### src/rtl/ulpi_rx_decoder.sv
// ULPI receive decoder: splits the PHY bus into RX CMD status and a packet byte stream.
// Optional saturating packet/error counters are built when ULPI_RX_STATS_EN is defined.
module ulpi_rx_decoder #(
  parameter int unsigned STAT_WIDTH = 16
) (
  input  logic                  clk,
  input  logic                  rst,
  input  logic                  ulpi_dir,
  input  logic                  ulpi_nxt,
  input  logic [7:0]            ulpi_rx_data,
  output logic                  rx_tvalid,
  input  logic                  rx_tready,
  output logic [7:0]            rx_tdata,
  output logic [1:0]            rx_tuser,
  output logic [1:0]            line_state,
  output logic [1:0]            vbus_state,
  output logic                  rx_active,
  output logic                  rx_error,
  output logic                  host_disconnect,
  output logic                  id,
  output logic                  update,
  output logic                  overflow
`ifdef ULPI_RX_STATS_EN
  ,
  output logic [STAT_WIDTH-1:0] stat_pkt_count,
  output logic [STAT_WIDTH-1:0] stat_err_count
`endif
);

  logic       dir_q, synced_q, synced_d;
  logic       active_q, active_d, error_q, error_d;
  logic [1:0] line_q, line_d, vbus_q, vbus_d;
  logic       id_q, id_d, hdisc_q, hdisc_d;
  logic       update_q, update_d, overflow_q, overflow_d;
  logic       hold_valid_q, hold_valid_d;
  logic [7:0] hold_data_q, hold_data_d;
  logic       pkt_ovf_q, pkt_ovf_d;
  logic       out_valid_q, out_valid_d;
  logic [7:0] out_data_q, out_data_d;
  logic [1:0] out_user_q, out_user_d;

  logic       turn, turn_rise, turn_fall, same_dir, is_data, is_cmd;
  logic       pkt_start, pkt_end;
  logic [1:0] rx_event;
  logic       emit, dropped;
  logic [7:0] emit_data;
  logic [1:0] emit_user;

  // Bus classification is suppressed until dir = 0 has been seen once after reset.
  always_comb begin
    rx_event  = ulpi_rx_data[5:4];
    turn      = synced_q & (ulpi_dir != dir_q);
    turn_rise = turn & ulpi_dir;
    turn_fall = turn & ~ulpi_dir;
    same_dir  = synced_q & ulpi_dir & dir_q;
    is_data   = same_dir & ulpi_nxt & active_q;
    is_cmd    = same_dir & ~ulpi_nxt;
    pkt_start = (turn_rise & ulpi_nxt) | (is_cmd & ~active_q & rx_event[0]);
    pkt_end   = (turn_fall & active_q) | (is_cmd & active_q & (rx_event == 2'b00));
  end

  always_comb begin
    synced_d = synced_q | ~ulpi_dir;
    active_d = active_q;
    error_d  = error_q;
    line_d   = line_q;
    vbus_d   = vbus_q;
    id_d     = id_q;
    hdisc_d  = hdisc_q;
    update_d = 1'b0;

    if (pkt_start) error_d = 1'b0;
    if (turn_rise && ulpi_nxt) active_d = 1'b1;
    if (turn_fall) active_d = 1'b0;

    if (is_cmd) begin
      line_d   = ulpi_rx_data[1:0];
      vbus_d   = ulpi_rx_data[3:2];
      id_d     = ulpi_rx_data[6];
      hdisc_d  = (rx_event == 2'b10);
      update_d = 1'b1;
      unique case (rx_event)
        2'b00: active_d = 1'b0;
        2'b01: active_d = 1'b1;
        2'b11: begin
          active_d = 1'b1;
          error_d  = 1'b1;
        end
        default: ;
      endcase
    end
  end

  // One-byte holdback so the final byte of a packet can carry the end tag.
  always_comb begin
    hold_valid_d = hold_valid_q;
    hold_data_d  = hold_data_q;
    emit         = 1'b0;
    emit_data    = hold_data_q;
    emit_user    = 2'b00;
    if (is_data) begin
      hold_valid_d = 1'b1;
      hold_data_d  = ulpi_rx_data;
      emit         = hold_valid_q;
    end else if (pkt_end) begin
      hold_valid_d = 1'b0;
      emit         = hold_valid_q;
      emit_user    = {error_q | pkt_ovf_q, 1'b1};
    end
  end

  always_comb begin
    out_valid_d = out_valid_q;
    out_data_d  = out_data_q;
    out_user_d  = out_user_q;
    overflow_d  = 1'b0;
    pkt_ovf_d   = pkt_ovf_q;
    dropped     = 1'b0;

    if (pkt_start) pkt_ovf_d = 1'b0;

    if (out_valid_q && !rx_tready) begin
      if (emit) begin
        dropped   = 1'b1;
        pkt_ovf_d = 1'b1;
        // A lost end-of-packet is folded into the pending beat instead of vanishing.
        if (emit_user[0]) out_user_d = 2'b11;
        else              overflow_d = 1'b1;
      end
    end else begin
      out_valid_d = emit;
      if (emit) begin
        out_data_d = emit_data;
        out_user_d = emit_user;
      end
    end
  end

  always_ff @(posedge clk or negedge rst) begin
    if (!rst) begin
      dir_q        <= 1'b0;
      synced_q     <= 1'b0;
      active_q     <= 1'b0;
      error_q      <= 1'b0;
      line_q       <= 2'b00;
      vbus_q       <= 2'b00;
      id_q         <= 1'b0;
      hdisc_q      <= 1'b0;
      update_q     <= 1'b0;
      overflow_q   <= 1'b0;
      hold_valid_q <= 1'b0;
      hold_data_q  <= 8'h00;
      pkt_ovf_q    <= 1'b0;
      out_valid_q  <= 1'b0;
      out_data_q   <= 8'h00;
      out_user_q   <= 2'b00;
    end else begin
      dir_q        <= ulpi_dir;
      synced_q     <= synced_d;
      active_q     <= active_d;
      error_q      <= error_d;
      line_q       <= line_d;
      vbus_q       <= vbus_d;
      id_q         <= id_d;
      hdisc_q      <= hdisc_d;
      update_q     <= update_d;
      overflow_q   <= overflow_d;
      hold_valid_q <= hold_valid_d;
      hold_data_q  <= hold_data_d;
      pkt_ovf_q    <= pkt_ovf_d;
      out_valid_q  <= out_valid_d;
      out_data_q   <= out_data_d;
      out_user_q   <= out_user_d;
    end
  end

  assign rx_tvalid       = out_valid_q;
  assign rx_tdata        = out_data_q;
  assign rx_tuser        = out_user_q;
  assign line_state      = line_q;
  assign vbus_state      = vbus_q;
  assign rx_active       = active_q;
  assign rx_error        = error_q;
  assign host_disconnect = hdisc_q;
  assign id              = id_q;
  assign update          = update_q;
  assign overflow        = overflow_q;

`ifdef ULPI_RX_STATS_EN
  logic [STAT_WIDTH-1:0] pkt_cnt_q, err_cnt_q;
  logic                  last_emit, last_err;

  always_comb begin
    last_emit = emit & emit_user[0];
    last_err  = last_emit & (emit_user[1] | dropped);
  end

  always_ff @(posedge clk or negedge rst) begin
    if (!rst) begin
      pkt_cnt_q <= '0;
      err_cnt_q <= '0;
    end else begin
      if (last_emit && (pkt_cnt_q != '1)) pkt_cnt_q <= pkt_cnt_q + 1'b1;
      if (last_err && (err_cnt_q != '1))  err_cnt_q <= err_cnt_q + 1'b1;
    end
  end

  assign stat_pkt_count = pkt_cnt_q;
  assign stat_err_count = err_cnt_q;
`else
  logic unused_dropped;
  assign unused_dropped = dropped;
`endif

endmodule

### config.mk
export PLATFORM = ihp-sg13g2
export DESIGN_NAME = ulpi_rx_decoder
export DESIGN_NICKNAME = d
export VERILOG_FILES = /design/src/rtl/ulpi_rx_decoder.sv
export SDC_FILE = /design/constraint.sdc
export NUM_CORES = 1
export LEC_CHECK = 0
export ABC_AREA = 0
export BUFFER_PORTS_ARGS = -buffer_cell sg13g2_buf_2
export CORE_AREA = 20 20 84 111
export DETAILED_ROUTE_END_ITERATION = 10
export DIE_AREA = 0 0 104 131
export GPL_TIMING_DRIVEN = 0
export PLACE_DENSITY = 0.84
export SLEW_MARGIN = 25
export SYNTH_ARGS = -nofsm -noshare
export SYNTH_HDL_FRONTEND = slang
export SYNTH_SLANG_ARGS = --single-unit
### constraint.sdc
create_clock -name clk -period 0.9 [get_ports clk]
set_input_delay 0.045 -clock clk [delete_from_list [all_inputs] [get_ports clk]]
set_output_delay 0.045 -clock clk [all_outputs]
set_load 0.01 [all_outputs]
# [Word level (Yosys, flattened, before mapping)]
# Index checks and enable logic that the tools add are counted.
[word_totals] inputBits=13 output_inout_bits=21 regBits=33 elab_cells=75
[op_classes] n_mux=24 n_eq_ne=5 bitwise=22 n_reduce_logical=8
[op_table] cell="$mux W1" count=17
[op_table] cell="$and A1 B1 Y1" count=14
[op_table] cell="$mux W2" count=6
[op_table] cell="$eq A2 B2 Y1 const B" count=2
[op_table] cell="$not A1 Y1" count=4
[op_table] cell="$or A1 B1 Y1" count=4
[op_table] cell="$reduce_and A2 Y1" count=2
[op_table] cell="$eq A2 B1 Y1 const B" count=1
[op_table] cell="$logic_and A1 B1 Y1" count=2
[op_table] cell="$logic_not A2 Y1" count=1
[op_table] cell="$ne A2 B2 Y1 const B" count=1
[op_table] cell="$pmux W1 S2" count=1
[op_table] cell="$reduce_bool A2 Y1" count=1
[op_table] cell="$reduce_or A2 Y1" count=1
[op_table] cell="$logic_not A1 Y1" count=1
[op_table] cell="$ne A1 B1 Y1" count=1

# [Logic depth before layout (Yosys ltp)]
# Gate-level depths: netlist of the first run.
[logic_depth] word_depth=11 depth_mapped=5 mapped_depth_nobuf=4

# [Worst setup path before layout of the first run]
# OpenSTA, ideal clock, no wires.
[synth_timing] kind="reg2reg" startpoint="register active_q (netlist: rx_active)" endpoint="register out_data_q[0] (netlist: rx_tdata[0])" path_stages_with_launch=6 setup_ns=0.118 n_path_buf=1 required_ns=0.782 slack_ns=-0.037 arrival_ns=0.819 period_less_slack_ns=0.937 path_cell_list="dfrbpq_1 -> nand4_1 -> a21o_1 -> nand2b_2 -> buf_8 -> mux2_1"
[synth_between] elab_chain_len=6 elab_cells_between_ends=8 classes_between="2 x mux; 5 x bitwise; 1 x reduce/logical"
[synth_lines] element="start, declared" line="31" source="logic active_q, active_d, error_q, error_d;"
[synth_lines] element="start signal, assigned" line="160" source="active_q <= active_d;"
[synth_lines] element="$and A1 B1 Y1 (2 in a row)" line="59" source="pkt_end = (turn_fall & active_q) | (is_cmd & active_q & (rx_event == 2'b00));"
[synth_lines] element="$or A1 B1 Y1" line="59"
[synth_lines] element="$mux W1" line="105" source="end else if (pkt_end) begin"
[synth_lines] element="$mux W1 *" line="101" source="if (is_data) begin"
[synth_lines] element="$reduce_and A2 Y1 (no line) *"
[synth_lines] element="end signal, assigned" line="172" source="out_data_q <= out_data_d;"
[synth_lines] element="end, declared" line="39" source="logic [7:0] out_data_q, out_data_d;"
# Mark *: on every way between the ends. The rest lies on a longest branch, timed or not.
# A chain may end at the register's enable or synchronous reset.

# [Final worst setup path of the first run]
[layout_timing] startpoint="register active_q (netlist: rx_active)" endpoint="register out_data_q[5] (netlist: rx_tdata[5])"
# Same word-level chain as after synthesis.

==> impl_metrics.tcl, run 1 <==
set metrics [dict create \
    status "complete, but fails checks" \
    violations "setup timing" \
    crit_buf_inv 1 \
    gp_congestion 0.511 \
    crit_path_max_incr_delay_ns 0.21 \
    ant_nets 0 \
    rsz0062_at_grt "yes" \
    critical_path_class "flop to flop" \
    fanout_violations 0 \
    synth_area_um2 2480 \
    dr.pass1.iters 4 \
    cap_violations 0 \
    post-route-util_pct 57.2 \
    finalClockSkew_ns 0.00238 \
    critPathArrivalTime_ns 1.07 \
    synth_comb_area_leader "multiplexers" \
    vias 1051 \
    die_area_um2 13600 \
    relSlewSlack_pct 91.1 \
    drt-total-wl_mm 4.83 \
    grt_pass1_vias 1064 \
    hpwl_mm 3.44 \
    critPathCaptureType "flop" \
    yosys_warnings 1 \
    final_max_slew_viol_count 0 \
    period_minus_slack_ns 0.976 \
    htreeDepth 3 \
    setup_viol 8 \
    clockBufferDepth 2 \
    clock_sinks 33 \
    worstPathCellList "nand4_1 > a21o_1 > nand2b_2 > buf_8 > mux2_1" \
    fin_crit_sh_pct 108 \
    total_power_mw 4.08 \
    synthCells 105 \
    worst_slack_ns -0.0759 \
    power_density_nw_per_um2 1280 \
    placed_cell_area_um2 2840 \
    synth.area.mux_share_pct 16.1 \
    synth_compound_area_share_pct 5.48 \
    grt_antenna_before_repair 0 \
    viasPerCell 5.94 \
    yosys_most_used_dff "dfrbpq_1" \
    synth_top_area_share_pct 65.2 \
    hold_violations 0 \
    gr-total-overflow 0 \
    hold_class "input port to asynchronous set/reset pin" \
    whs_ns 0.0209 \
    clock_latency_ns 0.22 \
    netlist_top_cells_area "dfrbpq_1 65%, mux2_1 16%, a22oi_1 1.7%" \
    fmax_ghz 1.02 \
    nWellTaps 0 \
    nNetsFinal 185 \
    track_usage_pct 5.24 \
    critPathLaunchType "flop" \
    synth_top_area_cell "dfrbpq_1" \
    clk_pin_slew_worst_paths_ns 0.04 \
    crit_slowest_cell "dfrbpq_2" \
    avgSynthCellArea_um2 23.6 \
    rows 23 \
    yosysMostFrequentCell "dfrbpq_1" \
    grt_max_degree 9 \
    ctsHoldBuffers 0 \
    layout-drive-gt1-share_pct 32.8 \
    die-height_um 131 \
    synth_cell_type_count 21 \
    setup_tns_ns -0.489 \
    wl_per_cell_um 27.3 \
    numCtsBuffers 9 \
    synthToLayoutAreaGrowth_pct 28.0 \
    initial_core_util_pct 44.7 \
    synth_nets 118 \
    worstPathRequired_ns 1.00 \
    synth_commonest_cells "33 x dfrbpq_1, 22 x mux2_1, 6 x inv_1, 5 x nand2_1, 5 x nor2_1" \
    synthSimpleGateAreaFrac_pct 10.2 \
    ys_seq_area_share_pct 65.2 \
    drc 0 \
    cp_max_fo 8 \
    port-buffer-count 33 \
    antenna_cells 0 \
    cts_tree "built" \
    cp_top_family "simple AND/OR/NAND/NOR gates" \
    ys_seq_elements 33 \
    fp.dieW_um 104 \
    design_area_um2 3180 \
    peakVddDrop_v 0.00704 \
    p_leak_nw 170 \
    core_region_area_um2 5550 \
    drtIter0Drc 77 \
    synth-xor-area-share_pct 0 \
    io_pins 34 \
    tightest_slew_ns 0.224 \
    grt_pass1_wl_mm 7.41 \
    root_buffer "buf_4" \
]
## sequential cells by signal, summed over array words and instances, names as in the netlist, 2 cells and up
name        count
rx_tdata        8
emit_data       8
line_state      2
rx_tuser        2
vbus_state      2
## per-layer routing
| metal | global-route usage [%] | wire, µm | vias up |
|---|---|---|---|
| Metal5 | 0 | 0 | - |
| Metal2 | 14.6 | 2850 | 484 |
| Metal4 | 0 | 135 | 0 |
| Metal3 | 7.26 | 1840 | 32 |
| Metal1 | - | - | 535 |
## power by group
group,switching (mW),internal [mW]
sequential,0.135,2.52
combinational,0.292,0.396
clock,0.351,0.389
## worst paths after layout
check                                         start                       end  slack [ns]  cells past startpoint
worst max-delay path            rx_active$_DFF_PN0_   rx_tdata[5]$_DFFE_PN0P_       -0.08                      5
worst min-delay path                            rst   rx_tuser[0]$_DFFE_PN0P_        0.02                      1
worst max register to register  rx_active$_DFF_PN0_   rx_tdata[5]$_DFFE_PN0P_       -0.08                      5
worst min register to register  pkt_ovf_q$_DFF_PN0_       pkt_ovf_q$_DFF_PN0_        0.30                      2
max in group asynchronous                       rst   rx_tdata[7]$_DFFE_PN0P_        0.32                      3
min in group clk                    ulpi_rx_data[7]  emit_data[7]$_DFFE_PN0P_        0.02                      2
## cells in the final DEF (no fill, tap or decap)
| master | count |
|---|---|
| a21oi_2 | 1 |
| buf_4 | 9 |
| a21o_1 | 3 |
| nor3_1 | 1 |
| buf_8 | 3 |
| nand2b_1 | 2 |
| nor4_1 | 1 |
| nand4_1 | 1 |
| o21ai_1 | 4 |
| and2_1 | 1 |
| or3_1 | 1 |
| nand2_2 | 1 |
| buf_2 | 37 |
| inv_1 | 13 |
| or2_1 | 2 |
| mux2_1 | 22 |
| dfrbpq_1 | 29 |
| nor2b_1 | 3 |
| nor3_2 | 1 |
| dfrbpq_2 | 4 |
| nand3_1 | 3 |
| a22oi_1 | 4 |
| buf_1 | 19 |
| nor2_1 | 5 |
| nand2_1 | 4 |
| a21oi_1 | 1 |
| nand2b_2 | 2 |
## cell families (layout without fill, tap and decap cells)
family,Yosys count,count (layout)
buffers and inverters,9,81
DFF,33,33
and+or+nand+nor,28,28
AOI/OAI and AO/OA,13,13
muxes,22,22
## cell type report
class,instances,area (µm²)
multi-input combinational,63,806
sequential,33,1620
timing repair buffer,56,503
clock buffer,9,131
inverter,6,32.7
fill,283,2380
buffer,3,41.7
clock inverter,7,38.1
## metrics by stage
stage,std cells,setup WS (ns)
finish,177,-0.0759
global route,177,-0.153
CTS,171,-0.0558
detailed placement,146,-0.273
global placement,138,-0.0824
floorplan,105,-0.00850
## what timing repair did
item                                   4_1_cts  5_1_grt
setup endpoints to repair                   23       24
setup buffers                                9       10
pin swaps                                    5        2
endpoints found under the hold margin        0        0
resized for setup                            9        5
Power figures use the tool's default switching activity.
==> run 2: changes to the inputs <==
--- a/config.mk
+++ b/config.mk
@@ -6,10 +6,11 @@
 export NUM_CORES = 1
 export LEC_CHECK = 0
 export ABC_AREA = 0
-export BUFFER_PORTS_ARGS = -buffer_cell sg13g2_buf_2
+export BUFFER_PORTS_ARGS = -buffer_cell sg13g2_buf_1
 export CORE_AREA = 20 20 84 111
 export DETAILED_ROUTE_END_ITERATION = 10
 export DIE_AREA = 0 0 104 131
+export GPL_ROUTABILITY_DRIVEN = 1
 export GPL_TIMING_DRIVEN = 0
 export PLACE_DENSITY = 0.84
 export SLEW_MARGIN = 25
==> run 2 against run 1 <==
  * The run still ends with setup timing unresolved
  * Sequential cell count unchanged
  * Sequential share of layout area up 1.6 points
  * Cell area down 3.1%
  * Worst setup slack better by 0.024 ns
  * Critical endpoint is now rx_tdata[0]$_DFFE_PN0P_
  * Clock-buffer cell count unchanged
  * Register-to-register slack better by 0.02 ns
==> impl_metrics.tcl, run 2 (synthesis results as in run 1) <==
set metrics [dict create \
    drt-total-wl_mm 4.58 \
    gr-total-overflow 0 \
    fp.dieW_um 104 \
    drtIter0Drc 97 \
    nNetsFinal 182 \
    tightest_slew_ns 0.220 \
    period_minus_slack_ns 0.952 \
    die-height_um 131 \
    clk_pin_slew_worst_paths_ns 0.04 \
    clock_sinks 33 \
    peakVddDrop_v 0.00714 \
    ant_nets 0 \
    port-buffer-count 33 \
    violations "setup timing" \
    critical_path_class "flop to flop" \
    clock_latency_ns 0.22 \
    worst_slack_ns -0.0524 \
    worstPathRequired_ns 1.00 \
    setup_viol 11 \
    final_max_slew_viol_count 0 \
    ctsHoldBuffers 0 \
    layout_common_cells "51 x buf_1, 29 x dfrbpq_1, 22 x mux2_1, 13 x inv_1, 10 x buf_4" \
    grt_pass1_vias 1105 \
    wl_per_cell_um 26.3 \
    hold_violations 0 \
    antenna_cells 0 \
    post-route-util_pct 55.4 \
    hpwl_mm 3.33 \
    viasPerCell 5.97 \
    mostFrequentLayoutCell "buf_1" \
    gp_congestion 0.512 \
    p_leak_nw 173 \
    power_density_nw_per_um2 1300 \
    relSlewSlack_pct 91.2 \
    clockBufferDepth 2 \
    cts_tree "built" \
    hold_class "input port to flop" \
    fin_crit_sh_pct 106 \
    drc 0 \
    critPathCaptureType "flop" \
    initial_core_util_pct 44.7 \
    core_region_area_um2 5550 \
    cp_max_fo 8 \
    critPathArrivalTime_ns 1.05 \
    finalClockSkew_ns 0.00577 \
    fmax_ghz 1.05 \
    critPathLaunchType "flop" \
    numCtsBuffers 9 \
    cap_violations 0 \
    dr.pass1.iters 4 \
    die_area_um2 13600 \
    layout-drive-gt1-share_pct 13.2 \
    setup_tns_ns -0.400 \
    vias 1038 \
    synthToLayoutAreaGrowth_pct 24.1 \
    pre_cts_ws_ns -0.286 \
    rsz0062_at_grt "yes" \
    htreeDepth 3 \
    grt_antenna_before_repair 0 \
    fanout_violations 0 \
    nWellTaps 0 \
    design_area_um2 3080 \
    io_pins 34 \
    track_usage_pct 5.01 \
    placed_cell_area_um2 2780 \
    status "complete, but fails checks" \
    grt_max_degree 9 \
    rows 23 \
    root_buffer "buf_4" \
    grt_pass1_wl_mm 7.21 \
]
run 2: area by class of cell:
type                    count  area [µm²]
clock buffers               9         131
fillers                   289        2470
repair buffers             53         408
plain buffers               3        41.7
inverters                   6        32.7
flip-flops and latches     33        1620
multi-input cells          63         802
clock inverters             7        38.1
run 2: power breakdown:
part           total, mW  internal (mW)  switching [mW]
registers           2.64           2.52           0.129
clock network      0.736          0.389           0.347
logic              0.618          0.331           0.287
run 2: critical path: stages, from the launching register on:
cell and delay [ns]:
dfrbpq_2 0.21, nand4_1 0.14, a21o_1 0.15, nand2b_2 0.11, buf_8 0.10, mux2_1 0.13
run 2: stage by stage:
stage          total power [mW]  std cells  hold WS, ns
6_report                   4.00        174       0.0308
5_1_grt                    4.18        174       0.0208
4_1_cts                    4.02        171       0.0198
3_5_place_dp               3.26        146        0.245
3_3_place_gp               3.22        138        0.238
2_1_floorplan              2.97        105       0.0772
run 2: path summary, 6_finish.rpt:
check                                         start                        to  slack, ns  cells after the start
worst min register to register  pkt_ovf_q$_DFF_PN0_       pkt_ovf_q$_DFF_PN0_       0.30                      2
worst min-delay path                ulpi_rx_data[3]  emit_data[3]$_DFFE_PN0P_       0.03                      2
max in group asynchronous                       rst   rx_tdata[5]$_DFFE_PN0P_       0.28                      3
worst max register to register      dir_q$_DFF_PN0_   rx_tdata[0]$_DFFE_PN0P_      -0.05                      5
min in group asynchronous                       rst   rx_tuser[0]$_DFFE_PN0P_       0.07                      1
worst max-delay path                dir_q$_DFF_PN0_   rx_tdata[0]$_DFFE_PN0P_      -0.05                      5
run 2: timing repair:
item | in CTS | in global routing
setup buffers | 9 | 5
pin swaps | 4 | 3
gates resized for setup | 8 | 3
endpoints found under the setup margin | 23 | 25
run 2: layer usage:
layer / wire [µm] / GRT usage [%] / up-vias
Metal1: - / - / 529
Metal2: 2560 / 13.5 / 482
Metal3: 1860 / 7.18 / 27
Metal4: 152 / 0.141 / 0
Metal5: 0 / 0 / -
